**src/rtl/tsc_defs.sv**
```systemverilog
// Shared definitions for the TSC multi-cycle control path: widths, opcode and
// func constants, sequencer states, instruction classes and select encodings.
package tsc_defs;

   localparam int TSC_WORD_SIZE  = 16;
   localparam int TSC_ADDR_BITNO = 2;
   localparam int LINK_REG       = 2;

   localparam logic [3:0] OP_BNE   = 4'd0;
   localparam logic [3:0] OP_BEQ   = 4'd1;
   localparam logic [3:0] OP_BGZ   = 4'd2;
   localparam logic [3:0] OP_BLZ   = 4'd3;
   localparam logic [3:0] OP_ADI   = 4'd4;
   localparam logic [3:0] OP_ORI   = 4'd5;
   localparam logic [3:0] OP_LHI   = 4'd6;
   localparam logic [3:0] OP_LWD   = 4'd7;
   localparam logic [3:0] OP_SWD   = 4'd8;
   localparam logic [3:0] OP_JMP   = 4'd9;
   localparam logic [3:0] OP_JAL   = 4'd10;
   localparam logic [3:0] OP_RTYPE = 4'd15;

   localparam logic [5:0] FN_ALU_LAST = 6'd7;
   localparam logic [5:0] FN_JPR      = 6'd25;
   localparam logic [5:0] FN_JRL      = 6'd26;
   localparam logic [5:0] FN_WWD      = 6'd28;
   localparam logic [5:0] FN_HLT      = 6'd29;

   localparam logic [2:0] S_IF   = 3'd0;
   localparam logic [2:0] S_ID   = 3'd1;
   localparam logic [2:0] S_EX   = 3'd2;
   localparam logic [2:0] S_MEM  = 3'd3;
   localparam logic [2:0] S_WB   = 3'd4;
   localparam logic [2:0] S_HALT = 3'd5;

   localparam logic [1:0] PC_SRC_NEXT   = 2'd0;
   localparam logic [1:0] PC_SRC_BRANCH = 2'd1;
   localparam logic [1:0] PC_SRC_JUMP   = 2'd2;
   localparam logic [1:0] PC_SRC_REG    = 2'd3;

   localparam logic [1:0] WB_SEL_ALU = 2'd0;
   localparam logic [1:0] WB_SEL_MEM = 2'd1;
   localparam logic [1:0] WB_SEL_PC  = 2'd2;

   typedef enum logic [3:0] {
      CLS_NOP,
      CLS_BRANCH,
      CLS_JMP,
      CLS_JPR,
      CLS_WWD,
      CLS_HLT,
      CLS_LWD,
      CLS_SWD,
      CLS_ALU,
      CLS_JAL,
      CLS_JRL
   } inst_class_e;

   // Classes that finish with a register-file write in WB.
   function automatic logic writes_back(inst_class_e c);
      return c inside {CLS_ALU, CLS_LWD, CLS_JAL, CLS_JRL};
   endfunction

endpackage

```
**src/rtl/tsc_decoder.sv**
```systemverilog
// Combinational instruction decoder: maps the instruction register onto an
// execution class, the write-back destination register and the write-back source.
module tsc_decoder
   import tsc_defs::*;
#(
   parameter int WORD_SIZE  = TSC_WORD_SIZE,
   parameter int ADDR_BITNO = TSC_ADDR_BITNO
) (
   input  logic [WORD_SIZE-1:0]  i_ir,
   output logic [3:0]            o_class,
   output logic [ADDR_BITNO-1:0] o_dest,
   output logic [1:0]            o_wb_sel
);

   logic [3:0]            w_op;
   logic [5:0]            w_func;
   logic [ADDR_BITNO-1:0] w_rt;
   logic [ADDR_BITNO-1:0] w_rd;
   logic                  w_unused_rs;
   inst_class_e           w_cls;

   assign w_op        = i_ir[15:12];
   assign w_func      = i_ir[5:0];
   assign w_rt        = ADDR_BITNO'(i_ir[9:8]);
   assign w_rd        = ADDR_BITNO'(i_ir[7:6]);
   // rs only feeds the register-file read port, never the sequencer.
   assign w_unused_rs = ^i_ir[11:10];

   always_comb begin
      w_cls    = CLS_NOP;
      o_dest   = '0;
      o_wb_sel = WB_SEL_ALU;
      case (w_op)
         OP_BNE, OP_BEQ, OP_BGZ, OP_BLZ: w_cls = CLS_BRANCH;
         OP_ADI, OP_ORI, OP_LHI: begin
            w_cls  = CLS_ALU;
            o_dest = w_rt;
         end
         OP_LWD: begin
            w_cls    = CLS_LWD;
            o_dest   = w_rt;
            o_wb_sel = WB_SEL_MEM;
         end
         OP_SWD: w_cls = CLS_SWD;
         OP_JMP: w_cls = CLS_JMP;
         OP_JAL: begin
            w_cls    = CLS_JAL;
            o_dest   = ADDR_BITNO'(LINK_REG);
            o_wb_sel = WB_SEL_PC;
         end
         OP_RTYPE: begin
            if (w_func <= FN_ALU_LAST) begin
               w_cls  = CLS_ALU;
               o_dest = w_rd;
            end else begin
               case (w_func)
                  FN_JPR: w_cls = CLS_JPR;
                  FN_JRL: begin
                     w_cls    = CLS_JRL;
                     o_dest   = ADDR_BITNO'(LINK_REG);
                     o_wb_sel = WB_SEL_PC;
                  end
                  FN_WWD: w_cls = CLS_WWD;
                  FN_HLT: w_cls = CLS_HLT;
                  default: w_cls = CLS_NOP;
               endcase
            end
         end
         default: w_cls = CLS_NOP;
      endcase
   end

   assign o_class = w_cls;

endmodule

```
**src/rtl/tsc_mc_control.sv**
```systemverilog
// Multi-cycle IF/ID/EX/MEM/WB sequencer for the TSC CPU: owns the instruction
// register, the memory handshake, every register-file write and the retire count.
module tsc_mc_control
   import tsc_defs::*;
#(
   parameter int WORD_SIZE  = TSC_WORD_SIZE,
   parameter int ADDR_BITNO = TSC_ADDR_BITNO
) (
   input  logic                  clk,
   input  logic                  reset_n,
   input  logic [WORD_SIZE-1:0]  mem_data,
   input  logic                  inputReady,
   input  logic                  ackOutput,
   input  logic                  bcond,
   output logic [WORD_SIZE-1:0]  ir,
   output logic                  readM,
   output logic                  writeM,
   output logic                  i_or_d,
   output logic                  pc_write,
   output logic [1:0]            pc_src,
   output logic                  rf_write,
   output logic [ADDR_BITNO-1:0] rf_addr3,
   output logic [1:0]            wb_sel,
   output logic                  wwd_valid,
   output logic                  halted,
   output logic [WORD_SIZE-1:0]  num_inst
);

   logic [2:0]            r_state;
   logic [WORD_SIZE-1:0]  r_ir;
   logic [WORD_SIZE-1:0]  r_num_inst;

   logic [2:0]            w_next;
   logic [3:0]            w_class_raw;
   inst_class_e           w_class;
   logic [ADDR_BITNO-1:0] w_dest;
   logic [1:0]            w_dec_wb_sel;

   logic                  w_read;
   logic                  w_write;
   logic                  w_iord;
   logic                  w_pcw;
   logic [1:0]            w_pcsrc;
   logic                  w_rfw;
   logic [ADDR_BITNO-1:0] w_addr3;
   logic [1:0]            w_wbsel;
   logic                  w_wwd;
   logic                  w_halted;

   tsc_decoder #(
      .WORD_SIZE  (WORD_SIZE),
      .ADDR_BITNO (ADDR_BITNO)
   ) u_decoder (
      .i_ir     (r_ir),
      .o_class  (w_class_raw),
      .o_dest   (w_dest),
      .o_wb_sel (w_dec_wb_sel)
   );

   assign w_class = inst_class_e'(w_class_raw);

   // Outputs are Moore-decoded from state and ir; bcond and the handshake
   // pulses are the only inputs that reach them combinationally.
   always_comb begin
      w_next   = r_state;
      w_read   = 1'b0;
      w_write  = 1'b0;
      w_iord   = 1'b0;
      w_pcw    = 1'b0;
      w_pcsrc  = PC_SRC_NEXT;
      w_rfw    = 1'b0;
      w_addr3  = '0;
      w_wbsel  = WB_SEL_ALU;
      w_wwd    = 1'b0;
      w_halted = 1'b0;
      case (r_state)
         S_IF: begin
            w_read = 1'b1;
            if (inputReady) w_next = S_ID;
         end
         S_ID: w_next = S_EX;
         S_EX: begin
            w_next = S_IF;
            case (w_class)
               CLS_BRANCH: begin
                  w_pcw   = 1'b1;
                  w_pcsrc = bcond ? PC_SRC_BRANCH : PC_SRC_NEXT;
               end
               CLS_JMP: begin
                  w_pcw   = 1'b1;
                  w_pcsrc = PC_SRC_JUMP;
               end
               CLS_JPR: begin
                  w_pcw   = 1'b1;
                  w_pcsrc = PC_SRC_REG;
               end
               CLS_WWD: begin
                  w_pcw = 1'b1;
                  w_wwd = 1'b1;
               end
               CLS_HLT: w_next = S_HALT;
               CLS_LWD, CLS_SWD: w_next = S_MEM;
               default: begin
                  if (writes_back(w_class)) w_next = S_WB;
                  else w_pcw = 1'b1;
               end
            endcase
         end
         S_MEM: begin
            w_iord = 1'b1;
            if (w_class == CLS_LWD) begin
               w_read = 1'b1;
               if (inputReady) w_next = S_WB;
            end else begin
               w_write = 1'b1;
               if (ackOutput) begin
                  w_pcw  = 1'b1;
                  w_next = S_IF;
               end
            end
         end
         S_WB: begin
            w_rfw   = 1'b1;
            w_addr3 = w_dest;
            w_wbsel = w_dec_wb_sel;
            w_pcw   = 1'b1;
            if (w_class == CLS_JAL)      w_pcsrc = PC_SRC_JUMP;
            else if (w_class == CLS_JRL) w_pcsrc = PC_SRC_REG;
            else                         w_pcsrc = PC_SRC_NEXT;
            w_next  = S_IF;
         end
         S_HALT: w_halted = 1'b1;
         default: w_next = S_IF;
      endcase
   end

   always_ff @(posedge clk) begin
      if (!reset_n) begin
         r_state    <= S_IF;
         r_ir       <= '0;
         r_num_inst <= '0;
      end else begin
         r_state <= w_next;
         if (r_state == S_IF && inputReady) r_ir <= mem_data;
         if (w_pcw) r_num_inst <= r_num_inst + WORD_SIZE'(1);
      end
   end

   // Reset must silence every output in the same cycle, even before the
   // first clock edge has cleared the state.
   assign ir        = reset_n ? r_ir : '0;
   assign readM     = reset_n & w_read;
   assign writeM    = reset_n & w_write;
   assign i_or_d    = reset_n & w_iord;
   assign pc_write  = reset_n & w_pcw;
   assign pc_src    = reset_n ? w_pcsrc : '0;
   assign rf_write  = reset_n & w_rfw;
   assign rf_addr3  = reset_n ? w_addr3 : '0;
   assign wb_sel    = reset_n ? w_wbsel : '0;
   assign wwd_valid = reset_n & w_wwd;
   assign halted    = reset_n & w_halted;
   assign num_inst  = reset_n ? r_num_inst : '0;

endmodule

```
**config.mk**
```make
export PLATFORM = ihp-sg13g2
export DESIGN_NAME = tsc_mc_control
export DESIGN_NICKNAME = d
export VERILOG_FILES = /design/src/rtl/tsc_defs.sv /design/src/rtl/tsc_decoder.sv /design/src/rtl/tsc_mc_control.sv
export SDC_FILE = /design/constraint.sdc
export NUM_CORES = 1
export LEC_CHECK = 0
export ABC_AREA = 1
export BUFFER_PORTS_ARGS = -buffer_cell sg13g2_buf_2
export CAP_MARGIN = 5
export CORE_MARGIN = 22
export CORE_UTILIZATION = 58
export CTS_CLUSTER_DIAMETER = 100
export CTS_CLUSTER_SIZE = 6
export DETAILED_ROUTE_END_ITERATION = 7
export PLACE_DENSITY_LB_ADDON = 0.15
export SKIP_LAST_GASP = 1
export SYNTH_ARGS = -nofsm -noshare
export SYNTH_HDL_FRONTEND = slang
export SYNTH_SLANG_ARGS = --single-unit
```
**constraint.sdc**
```tcl
create_clock -name clk -period 3.85 [get_ports clk]
set_clock_uncertainty 0.1 [all_clocks]
set_input_delay 0.385 -clock clk [delete_from_list [all_inputs] [get_ports clk]]
set_output_delay 0.385 -clock clk [all_outputs]
set_load 0.02 [all_outputs]
```
======== Word-level counts from Yosys, hierarchy flattened ========
Cells that the tools add are included.
operators by class
  add/subtract/negate cells ............... 1
  magnitude comparators ................... 1
  eq/ne operators ......................... 33
  multiplexer cells ....................... 41
  bitwise gates (word level) .............. 8
  reduce and logical (&&, ||, !) cells .... 11
operator list
  kind                                                             count
  equality test 4 x 3 -> 1 bit (second input constant)             8
  two-way mux 16 bit                                               2
  equality test 4 bit (second input constant)                      7
  case mux 4 bit (7 select lines)                                  1
  equality test 6 x 5 -> 1 bit (second input constant)             4
  two-way mux 2 bit                                                10
  case mux 2 bit (3 select lines)                                  3
  adder 16 x 1 -> 16 bit (second input constant)                   1
  equality test 4 x 2 -> 1 bit (second input constant)             4
  case mux 4 bit (4 select lines)                                  1
  two-way mux 3 bit                                                5
  case mux 3 bit (5 select lines)                                  1
  two-way mux 1 bit                                                12
  OR reduction 4 bit                                               3
  case mux 3 bit (3 select lines)                                  1
  equality test 4 x 1 -> 1 bit (second input constant)             2
  AND 1 bit                                                        7
  equality test 3 x 2 -> 1 bit (second input constant)             2
  equality test 3 bit (second input constant)                      2
  less-or-equal comparator 6 x 3 -> 1 bit (second input constant)  1
  inequality test 3 bit (second input constant)                    2
  OR reduction 3 bit                                               2
  zero test 4 bit                                                  1
  two-way mux 4 bit                                                1
  11 further kinds                                                 12
storage, ports and cells
  bits in registers ....................... 35
  input bits .............................. 21
  output and inout port bits .............. 45
  logic and storage cells ................. 98

======== Depth between registers and ports, before layout ========
Gate-level depths: netlist (run 1).
  word-level depth ........................ 10
  mapped depth ............................ 12
  gate-level depth less buffers ........... 12

======== Modules after synthesis ========
From an unflattened synthesis (run 1), not the netlist that was laid out.
unflattened totals
  cells, all modules ...................... 350
  area total of the unflattened synthesis .. 4205.7 um^2
by module, submodules not included
  module          times used  cells an instance  area an instance (um^2)  seq. area each (um^2)
  tsc_mc_control  1           302                3790.2                   1714.6
  tsc_decoder     1           48                 415.5                    0.0

======== Worst setup path before layout (run 1) ========
OpenSTA, ideal clock, no wires.
  path type ............................... input to output
  start ................................... input reset_n
  end ..................................... output pc_src[1]
  arrival time ............................ 1.161 ns
  required time ........................... 3.365 ns
  slack ................................... 2.204 ns
  stages on the path ...................... 6
  buffers on the path ..................... 1
  cells stage by stage .................... buf_1 > nand3_1 > a21oi_1 > nand4_1 > nand2_1 > a21o_1
on the way
  longest elaborated chain between the ends .. 1
RTL lines
  what               line                   source
  start, declared    tsc_mc_control.sv:10   input logic reset_n,
  two-way mux 2 bit  tsc_mc_control.sv:156  assign pc_src = reset_n ? w_pcsrc : '0;
  end, declared      tsc_mc_control.sv:20   output logic [1:0] pc_src,
Every way passes these cells.

======== Worst setup path in the final report (run 1) ========
  start ................................... register r_ir[15]
  end ..................................... output pc_write
on the way
  longest elaborated chain between the ends .. 9
  elaborated cells on any way between the ends .. 33
  those cells by class .................... eq/ne (21); mux (5); bitwise (1); reduce/logical (6)
RTL lines
  what                                                                 line                                                         source
  start, declared                                                      tsc_mc_control.sv:30                                         logic [WORD_SIZE-1:0] r_ir;
  start signal, assigned                                               tsc_mc_control.sv:144                                        if (r_state == S_IF && inputReady) r_ir <= mem_data;
  equality test 4 x 1 -> 1 bit (tied with other cells)                 tsc_decoder.sv:33                                            case (w_op)
  OR reduction 4 bit or OR reduction 3 bit (tied branches)             tsc_decoder.sv:33
  case mux 4 bit (7 select lines) (*)                                  tsc_decoder.sv:33
  equality test 4 bit or equality test 4 x 3 -> 1 bit (tied branches)  tsc_defs.sv:60, tsc_mc_control.sv:84, tsc_mc_control.sv:111
  nonzero test 4 bit                                                   tsc_defs.sv:60                                               return c inside {CLS_ALU, CLS_LWD, CLS_JAL, CLS_JRL};
  two-way mux 1 bit                                                    tsc_mc_control.sv:104                                        if (writes_back(w_class)) w_next = S_WB;
  case mux 1 bit (2 select lines)                                      tsc_mc_control.sv:84                                         case (w_class)
  case mux 1 bit (3 select lines) (*)                                  tsc_mc_control.sv:76                                         case (r_state)
  AND 1 bit (*)                                                        tsc_mc_control.sv:155                                        assign pc_write = reset_n & w_pcw;
  end, declared                                                        tsc_mc_control.sv:19                                         output logic pc_write,
Every way passes the cells marked *; elsewhere a longest branch is shown, timed or not.

==> flow_metrics.py, run 1 <==
metrics = {
    "outcome": {
        "outcome": "completed",
    },
    "die": {
        "placement_rows": 21,
        "floorplan.die.height_microns": 127,
        "boundary_pins": 66,
        "die_footprint_sq_um": 16200,
        "die-width_microns": 127,
        "core_region_area_sq_um": 6590,
        "initial_utilization": 0.609,
        "tap_cells": 0,
    },
    "power": {
        "power_frac_clock": 0.198,
        "swShare": 0.234,
        "internal_power_uw": 682,
        "irDropWorstVdd_uv": 3740,
        "power.density_nw_per_um2": 177,
        "share_comb_of_total_power": 0.171,
        "total_power_uw": 890,
        "pwr-share-seq": 0.631,
        "p_leak_nw": 118,
        "switchingPower_uw": 208,
    },
    "clock_network": {
        "cts_sinks": 35,
        "postCtsSetupRepairBufs": 0,
        "post_cts_hold_buffer_count": 0,
        "ctsHtreeMaxLevel": 3,
        "cts.repair.resized": 0,
        "clk_latency_worst_skew_pair_ns": 0.22,
        "cts-root-to-sink-buffers": 2,
        "clk_root_buffer_cell": "sg13g2_buf_4",
        "cts-buffers-inserted": 9,
        "cts.reportedPaths.clkPinSlew_ns": 0.04,
        "cts_tree": "done",
    },
    "grt": {
        "grt_pass1_wl_microns": 13400,
        "groute.usage.overall": 0.0742,
        "antenna_found_initial": 0,
        "grt_overflow": 0,
        "grt_pass1_vias": 2254,
        "grt_start_max_net_pins": 9,
    },
    "logic_synthesis": {
        "share_of_synthesized_area_occupied_by_flip_flops_and_latches": 0.427,
        "syn_area_per_cell_sq_um": 12.2,
        "synth.yosys.warnings": 1,
        "ys_seq_elements": 35,
        "post_synth_instance_area_sq_um": 4020,
        "synthesized_instance_count": 330,
        "yosys.cell_types.count": 24,
    },
    "sta": {
        "finalHoldViolCount": 0,
        "report.final.setup_viol": 0,
        "post-route-min-period_ns": 1.91,
        "fanout_violations": 0,
        "setup_repair_after_global_routing_missed_its_margin": "false",
        "fin_tns_setup_ns": 0,
        "slew_headroom": 0.918,
        "fin_max_slew_vios": 0,
        "final.setup.worst_slack_ns": 1.94,
        "fmax_ghz": 0.522,
        "worstMarginPinSlew_ns": 0.205,
        "post-route-period-util": 0.497,
    },
    "worst_setup_path": {
        "crit-reg2reg-launch": "r_state[0]",
        "worstPathArrival_ns": 1.43,
        "cp-start-kind": "flip-flop",
        "cp-startpoint": "r_ir[15]",
        "worstPathMaxFanout": 5,
        "worst_setup_path_end_kind": "output pin",
        "worst-endpoint-required_ns": 3.37,
        "path_class": "flip-flop to output pin",
    },
    "route": {
        "remaining_drc_errors": 0,
        "metal3RoutedLength_microns": 3440,
        "route.antenna.remaining_nets": 0,
        "wl_metal2_microns": 4650,
        "wl_per_cell_microns": 18.6,
        "routed_wl_microns": 8320,
        "vias": 2217,
        "route.metal4.wl_microns": 234,
        "detail_route.vias_per_cell": 4.96,
        "drt-initial-drc-count": 170,
        "detailedRoute.firstPassIterationCount": 4,
    },
    "placement": {
        "placement.setup.worst_slack_ns": 2.00,
        "finalWeightedCongestion": 0.508,
        "io_buffer_count": 65,
        "dpl.hpwl_microns": 7020,
        "dp_cells": 433,
    },
    "final_layout": {
        "num-fill-cells": 326,
        "seq_area_sq_um": 1710,
        "multi_input_comb_area_sq_um": 1810,
        "drive_above_1_share": 0.213,
        "layout_commonest_cell": "sg13g2_inv_1",
        "final-instance-count-excl-fill": 447,
        "num-nets-final": 465,
        "antenna_cells": 0,
        "final_cell_mix": "sg13g2_inv_1 (75), sg13g2_buf_2 (65), sg13g2_nand2_1 (60), sg13g2_nor2_1 (37)",
        "syn_to_final_growth_pct": 25.5,
    },
    "job": {
        "maxCapViolations": 0,
    },
    "hold_path": {
        "worst_hold_path_class": "flip-flop to flip-flop",
        "timing.hold.worst.start": "r_ir[10]",
    },
}
-- layout make-up --
cell class | count | share of cell area
clock buffer | 9 | 0.0259
timing repair buffer | 79 | 0.137
inverter | 74 | 0.0821
clock inverter | 5 | 0.00540
sequential | 35 | 0.340
tie | 35 | 0.0504
multi-input combinational | 210 | 0.359
-- state kept, by name (all words and copies together), names as in the netlist --
signal	count
r_ir	16
r_num_inst	16
r_state	3
-- stage by stage --
| stage | cell area [sq um] | hold slack, ns | util |
|---|---|---|---|
| global route | 5040 | 0.213 | 0.764 |
| global placement | 4880 | 0.175 | 0.740 |
| finish | 5040 | 0.185 | 0.764 |
| CTS | 5040 | 0.189 | 0.764 |
| floorplan | 4260 | 0.166 | - |
| detailed placement | 4880 | 0.177 | 0.740 |
-- critical path, stage by stage, from the launching register on --
cell	delay [ns]
sg13g2_dfrbpq_1	0.25
sg13g2_nand2_1	0.10
sg13g2_nor2_2	0.10
sg13g2_nand3_1	0.18
sg13g2_nand2_2	0.07
sg13g2_nand2_2	0.06
sg13g2_nand3_1	0.09
sg13g2_nand2_2	0.11
sg13g2_inv_1	0.09
sg13g2_nor2_1	0.06
sg13g2_buf_2	0.11
-- cell usage after synthesis (all sizes together) --
| library cell | number | area share |
|---|---|---|
| buf | 10 | 0.018 |
| and2 | 1 | 0.0023 |
| inv | 74 | 0.10 |
| tiehi | 1 | 0.0018 |
| nand4 | 2 | 0.0054 |
| nor4 | 2 | 0.011 |
| nor3 | 18 | 0.044 |
| a22oi | 1 | 0.0027 |
| dfrbpq | 35 | 0.43 |
| o21ai | 22 | 0.050 |
| nand3 | 14 | 0.032 |
| a21o | 1 | 0.0032 |
| nor2b | 6 | 0.014 |
| nor2 | 41 | 0.078 |
| nand2b | 4 | 0.0090 |
| nand2 | 67 | 0.13 |
| a21oi | 31 | 0.071 |
-- logic make-up after synthesis --
group / Yosys count / share of synthesized area
AOI/OAI and AO/OA: 55 / 0.127
buffers and inverters: 84 / 0.121
DFF: 35 / 0.427
other: 1 / 0.00181
and+or+nand+nor: 155 / 0.323
-- power by group through the flow --
| stage | registers [mW] | logic, mW | clock network [mW] |
|---|---|---|---|
| 2_1_floorplan | 0.562 | 0.104 | 0 |
| 3_3_place_gp | 0.566 | 0.147 | 0 |
| 3_5_place_dp | 0.567 | 0.151 | 0 |
| 4_1_cts | 0.562 | 0.152 | 0.180 |
| 5_1_grt | 0.565 | 0.172 | 0.195 |
| 6_report | 0.562 | 0.152 | 0.176 |
-- layer usage --
metal,vias up,share of wire,GRT usage
Metal5,-,0,0
Metal4,0,0.028,0
Metal3,45,0.41,0.110
Metal2,933,0.56,0.198
Metal1,1239,-,-
-- final timing paths --
path                                 end  slack, ns  cells past startpoint
worst min-delay path            r_ir[10]       0.18                      2
worst max-delay path            pc_write       1.94                     10
worst min register to register  r_ir[10]       0.18                      2
worst max register to register  r_ir[14]       2.37                      8
(Power assumes the default switching activity.)
==> inputs of run 2 (changes only) <==
--- a/config.mk
+++ b/config.mk
@@ -9,7 +9,7 @@
 export BUFFER_PORTS_ARGS = -buffer_cell sg13g2_buf_2
 export CAP_MARGIN = 5
 export CORE_MARGIN = 22
-export CORE_UTILIZATION = 58
+export CORE_UTILIZATION = 54
 export CTS_CLUSTER_DIAMETER = 100
 export CTS_CLUSTER_SIZE = 6
 export DETAILED_ROUTE_END_ITERATION = 7
==> constraint.sdc (replaced) <==
create_clock -name clk -period 2 [get_ports clk]
set_clock_uncertainty 0.1 [all_clocks]
set_input_delay 0.2 -clock clk [delete_from_list [all_inputs] [get_ports clk]]
set_output_delay 0.2 -clock clk [all_outputs]
set_load 0.02 [all_outputs]
==> flow_metrics.py, run 2 (same netlist as run 1, synthesis figures left out) <==
metrics = {
    "clock_network": {
        "cts_sinks": 35,
        "cts.repair.resized": 0,
        "clk_latency_worst_skew_pair_ns": 0.23,
        "postCtsSetupRepairBufs": 0,
        "cts_tree": "done",
        "post_cts_hold_buffer_count": 0,
        "clk_root_buffer_cell": "sg13g2_buf_4",
        "cts-buffers-inserted": 9,
        "cts.reportedPaths.clkPinSlew_ns": 0.04,
        "ctsHtreeMaxLevel": 3,
        "cts-root-to-sink-buffers": 2,
    },
    "power": {
        "total_power_mw": 1.71,
        "p_leak_nw": 150,
        "power.density_nw_per_um2": 339,
        "irDropWorstVdd_uv": 5720,
    },
    "sta": {
        "finalHoldViolCount": 0,
        "setup_repair_after_global_routing_missed_its_margin": "false",
        "worstMarginPinSlew_ns": 0.230,
        "fanout_violations": 0,
        "fin_max_slew_vios": 0,
        "report.final.setup_viol": 0,
        "post-route-period-util": 0.843,
        "slew_headroom": 0.908,
        "post-route-min-period_ns": 1.69,
        "fin_tns_setup_ns": 0,
        "timing.hold.ws_ns": 0.0727,
        "fmax_ghz": 0.593,
    },
    "worst_setup_path": {
        "cp-start-kind": "flip-flop",
        "path_class": "flip-flop to output pin",
        "r2r_cells": 11,
        "timing.critical_path.slowest_stage_cell": "sg13g2_dfrbpq_1",
        "critical_path.endpoint": "pc_src[1]",
        "crit_path_max_incr_delay_ns": 0.24,
        "r2r_end": "r_num_inst[15]",
        "r2r_slack_ns": 0.57,
        "crit_family": "simple AND/OR/NAND/NOR gates",
        "worstPathArrival_ns": 1.39,
        "crit-reg2reg-launch": "r_ir[15]",
        "worstPathMaxFanout": 5,
        "worst-endpoint-required_ns": 1.70,
        "cp-startpoint": "r_ir[12]",
        "worst-path-buf-inv": 2,
        "crit_cells": 10,
        "worst_setup_path_end_kind": "output pin",
        "crit_path_cell_trace": "nand2_2, nor2_2, nand3_1, inv_1, nor2_1, a21oi_1, nand4_1, nand2_1, a21o_1, buf_2",
    },
    "placement": {
        "dpl-instance-area_sq_um": 4890,
        "finalWeightedCongestion": 0.523,
        "io_buffer_count": 65,
        "dpl.hpwl_microns": 6790,
    },
    "final_layout": {
        "stdcell_area_sq_um": 5050,
        "antenna_cells": 0,
        "drive_above_1_share": 0.212,
        "num-nets-final": 466,
        "final_cell_mix": "sg13g2_inv_1 (75), sg13g2_buf_2 (65), sg13g2_nand2_1 (60), sg13g2_nor2_1 (37)",
        "fin_util": 0.706,
        "syn_to_final_growth_pct": 25.7,
        "largest_registers": "r_ir (16), r_num_inst (16), r_state (3)",
        "num-fill-cells": 380,
        "layout_commonest_cell": "sg13g2_inv_1",
    },
    "job": {
        "maxCapViolations": 0,
    },
    "grt": {
        "global_route.usage.metal3": 0.104,
        "gr-usage-metal2": 0.179,
        "busiest_layer": "Metal2",
        "grt_pass1_vias": 2241,
        "antenna_found_initial": 0,
        "grt_pass1_wl_microns": 13200,
        "grt_util_metal4": 0,
        "grt_start_max_net_pins": 9,
        "grt_overflow": 0,
        "groute.usage.overall": 0.0683,
    },
    "route": {
        "route.antenna.remaining_nets": 0,
        "vias": 2167,
        "detailedRoute.firstPassIterationCount": 4,
        "drt-initial-drc-count": 95,
        "wl_per_cell_microns": 18.2,
        "routed_wl_microns": 8150,
        "remaining_drc_errors": 0,
        "detail_route.vias_per_cell": 4.84,
    },
    "die": {
        "die_footprint_sq_um": 17000,
        "die-width_microns": 130,
        "boundary_pins": 66,
        "floorplan.die.height_microns": 130,
        "tap_cells": 0,
        "initial_utilization": 0.562,
        "core_region_area_sq_um": 7150,
        "placement_rows": 22,
    },
    "outcome": {
        "outcome": "completed",
    },
    "hold_path": {
        "worst_hold_path_class": "primary input to flip-flop",
    },
}
[run 2: worst min path at each step]
stage	startpoint	end	cells after the start
after global routing	mem_data[7]	r_ir[7]	3
after detailed placement	r_ir[11]	r_ir[11]	2
after global placement	r_ir[10]	r_ir[10]	2
final	mem_data[8]	r_ir[8]	3
after floorplan	r_ir[10]	r_ir[10]	2
after CTS	mem_data[8]	r_ir[8]	3
[run 2: layer usage]
| metal | share of wire | wire, microns | up-vias |
|---|---|---|---|
| Metal1 | - | - | 1246 |
| Metal2 | 0.56 | 4560 | 904 |
| Metal3 | 0.43 | 3490 | 17 |
| Metal5 | 0 | 0 | - |
| Metal4 | 0.012 | 100 | 0 |
[run 2: area by class of cell]
type	instances	area, sq um	area share
Inverter	74	414	0.0820
Clock inverter	5	27.2	0.00539
Sequential cell	35	1710	0.340
Clock buffer	9	131	0.0259
Tie cell	35	254	0.0503
Timing Repair Buffer	80	699	0.138
Multi-Input combinational cell	210	1810	0.358
[run 2: worst reg2reg max path: stages (launching register included)]
cell	delay, ns
sg13g2_dfrbpq_1	0.25
sg13g2_inv_4	0.06
sg13g2_nand2_2	0.05
sg13g2_nor2_2	0.06
sg13g2_inv_2	0.04
sg13g2_o21ai_1	0.08
sg13g2_nor2_1	0.08
sg13g2_nand3_1	0.16
sg13g2_a21oi_2	0.16
sg13g2_nand3_1	0.12
sg13g2_nand2b_1	0.06
sg13g2_nor2b_1	0.09
[run 2: metrics by stage]
stage | std cells | setup slack [ns]
global route | 448 | 0.101
floorplan | 364 | 0.698
global placement | 434 | 0.564
detailed placement | 434 | 0.560
finish | 448 | 0.314
CTS | 448 | 0.300
[run 2: power breakdown]
part / total, mW / switching, mW / internal (mW)
registers: 1.08 / 0.0427 / 1.04
logic: 0.290 / 0.188 / 0.102
clock network: 0.341 / 0.169 / 0.172
total: 1.71 / 0.399 / 1.31
==> inputs of run 3 (changes only) <==
==> constraint.sdc (replaced) <==
create_clock -name clk -period 1.6 [get_ports clk]
set_clock_uncertainty 0.1 [all_clocks]
set_input_delay 0.16 -clock clk [delete_from_list [all_inputs] [get_ports clk]]
set_output_delay 0.16 -clock clk [all_outputs]
set_load 0.02 [all_outputs]
==> flow_metrics.py, run 3 (same netlist as run 1, synthesis figures left out) <==
metrics = {
    "worst_setup_path": {
        "cp-startpoint": "r_ir[15]",
        "crit-reg2reg-launch": "r_ir[15]",
        "worstPathArrival_ns": 1.32,
        "path_class": "flip-flop to output pin",
        "r2r_cells": 13,
        "worst_setup_path_end_kind": "output pin",
        "cp-start-kind": "flip-flop",
        "crit_path_max_incr_delay_ns": 0.23,
        "worstPathMaxFanout": 5,
        "r2r_slack_ns": 0.06,
        "worst_path_most_repeated_cell": "sg13g2_nand2_2",
        "worst-endpoint-required_ns": 1.34,
        "crit_path_cell_trace": "nand2_2, nor2_2, nand3_1, buf_1, nand2_2, nand2_2, nand3_1, nand2_2, inv_2, nor2_2, buf_8",
        "timing.critical_path.slowest_stage_cell": "sg13g2_dfrbpq_2",
        "r2r_end": "r_num_inst[8]",
    },
    "sta": {
        "final.setup.worst_slack_ns": 0.0229,
        "post-route-min-period_ns": 1.58,
        "fanout_violations": 0,
        "setup_repair_after_global_routing_missed_its_margin": "true",
        "fin_max_slew_vios": 0,
        "finalHoldViolCount": 0,
        "report.final.setup_viol": 0,
        "worstMarginPinSlew_ns": 0.192,
        "fmax_ghz": 0.634,
        "post-route-period-util": 0.986,
        "fin_tns_setup_ns": 0,
        "slew_headroom": 0.923,
    },
    "placement": {
        "dpl-instance-area_sq_um": 4920,
        "finalWeightedCongestion": 0.524,
        "io_buffer_count": 65,
        "placement.setup.worst_slack_ns": 0.170,
        "dpl.hpwl_microns": 6920,
        "dp_cells": 438,
    },
    "clock_network": {
        "post_cts_hold_buffer_count": 0,
        "ctsHtreeMaxLevel": 3,
        "clk_root_buffer_cell": "sg13g2_buf_4",
        "cts-buffers-inserted": 9,
        "cts_tree": "done",
        "clk_latency_worst_skew_pair_ns": 0.22,
        "cts_sinks": 35,
        "cts.reportedPaths.clkPinSlew_ns": 0.04,
        "cts-root-to-sink-buffers": 2,
    },
    "final_layout": {
        "num-fill-cells": 395,
        "syn_to_final_growth_pct": 32.5,
        "largest_registers": "r_ir (16), r_num_inst (16), r_state (3)",
        "final_cell_mix": "sg13g2_inv_1 (73), sg13g2_buf_2 (64), sg13g2_nand2_1 (58)",
        "antenna_cells": 0,
        "num-nets-final": 489,
        "final-instance-count-excl-fill": 471,
        "multi_input_comb_area_sq_um": 1850,
        "stdcell_area_sq_um": 5320,
        "layout_commonest_cell": "sg13g2_inv_1",
        "drive_above_1_share": 0.242,
        "seq_area_sq_um": 1730,
    },
    "route": {
        "detailedRoute.firstPassIterationCount": 4,
        "remaining_drc_errors": 0,
        "routed_wl_microns": 8980,
        "drt-initial-drc-count": 132,
        "wl_per_cell_microns": 19.1,
        "detail_route.vias_per_cell": 4.93,
        "vias": 2323,
        "route.antenna.remaining_nets": 0,
    },
    "outcome": {
        "outcome": "completed",
    },
    "power": {
        "irDropWorstVdd_uv": 4300,
        "total_power_mw": 2.20,
        "power.density_nw_per_um2": 414,
        "p_leak_nw": 131,
    },
    "die": {
        "initial_utilization": 0.562,
        "tap_cells": 0,
        "die_footprint_sq_um": 17000,
        "placement_rows": 22,
        "core_region_area_sq_um": 7150,
        "die-width_microns": 130,
        "boundary_pins": 66,
        "floorplan.die.height_microns": 130,
    },
    "hold_path": {
        "timing.hold.worst.start": "mem_data[9]",
        "whs_path_depth": 3,
        "worst_hold_path_class": "primary input to flip-flop",
        "hold_worst_path_end": "r_ir[9]",
    },
    "grt": {
        "grt_start_max_net_pins": 9,
        "grt_pass1_wl_microns": 13300,
        "grt_overflow": 0,
        "groute.usage.overall": 0.0691,
        "antenna_found_initial": 0,
        "grt_pass1_vias": 2184,
    },
    "job": {
        "maxCapViolations": 0,
    },
}
[run 3: cell types whose count changed in the layout (fill, tap and decap cells not counted), moves of 3 or more]
| cell | previous run | this run |
|---|---|---|
| sg13g2_dfrbpq_2 | 0 | 6 |
| sg13g2_buf_8 | 0 | 3 |
| sg13g2_dfrbpq_1 | 35 | 29 |
| sg13g2_buf_1 | 15 | 35 |
[run 3: critical path: cells and delay by family (launching register included)]
| family | cells | cell delay (ns) |
|---|---|---|
| buffers and inverters | 3 | 0.25 |
| DFF | 1 | 0.23 |
| and+or+nand+nor | 8 | 0.61 |
[run 3: metal layers]
| metal | global-route usage | routed length (microns) | vias up |
|---|---|---|---|
| Metal4 | 0 | 283 | 0 |
| Metal5 | 0 | 0 | - |
| Metal1 | - | - | 1291 |
| Metal2 | 0.182 | 5070 | 966 |
| Metal3 | 0.104 | 3630 | 66 |
[run 3: stage by stage]
stage               hold slack (ns)  utilization
global route                 0.0221        0.745
CTS                          0.0248        0.717
floorplan                     0.166            -
detailed placement            0.180        0.689
global placement              0.176        0.689
finish                       0.0335        0.745
[run 3: power breakdown]
part	total (mW)	switching, mW	internal [mW]
logic	0.412	0.262	0.151
registers	1.36	0.0537	1.30
clock network	0.430	0.215	0.215
[run 3: final cells by class]
cell class / instances / share of cell area
multi-input combinational: 210 / 0.347
sequential: 35 / 0.324
timing repair buffer: 103 / 0.173
inverter: 74 / 0.0784
tie: 35 / 0.0477
clock buffer: 9 / 0.0245
clock inverter: 5 / 0.00511
[run 3: repair_timing]
action	CTS	global route
pin swaps	3	10
gates resized for setup	5	16
setup endpoints to repair	2	5
gates cloned	0	0
setup buffers	4	15
[run 3: how the worst max path moves through the flow]
stage / endpoint / cells past startpoint
global placement: pc_write / 10
detailed placement: r_num_inst[8] / 11
global route: pc_src[1] / 10
floorplan: r_num_inst[0] / 12
CTS: pc_src[1] / 10
finish: pc_write / 11
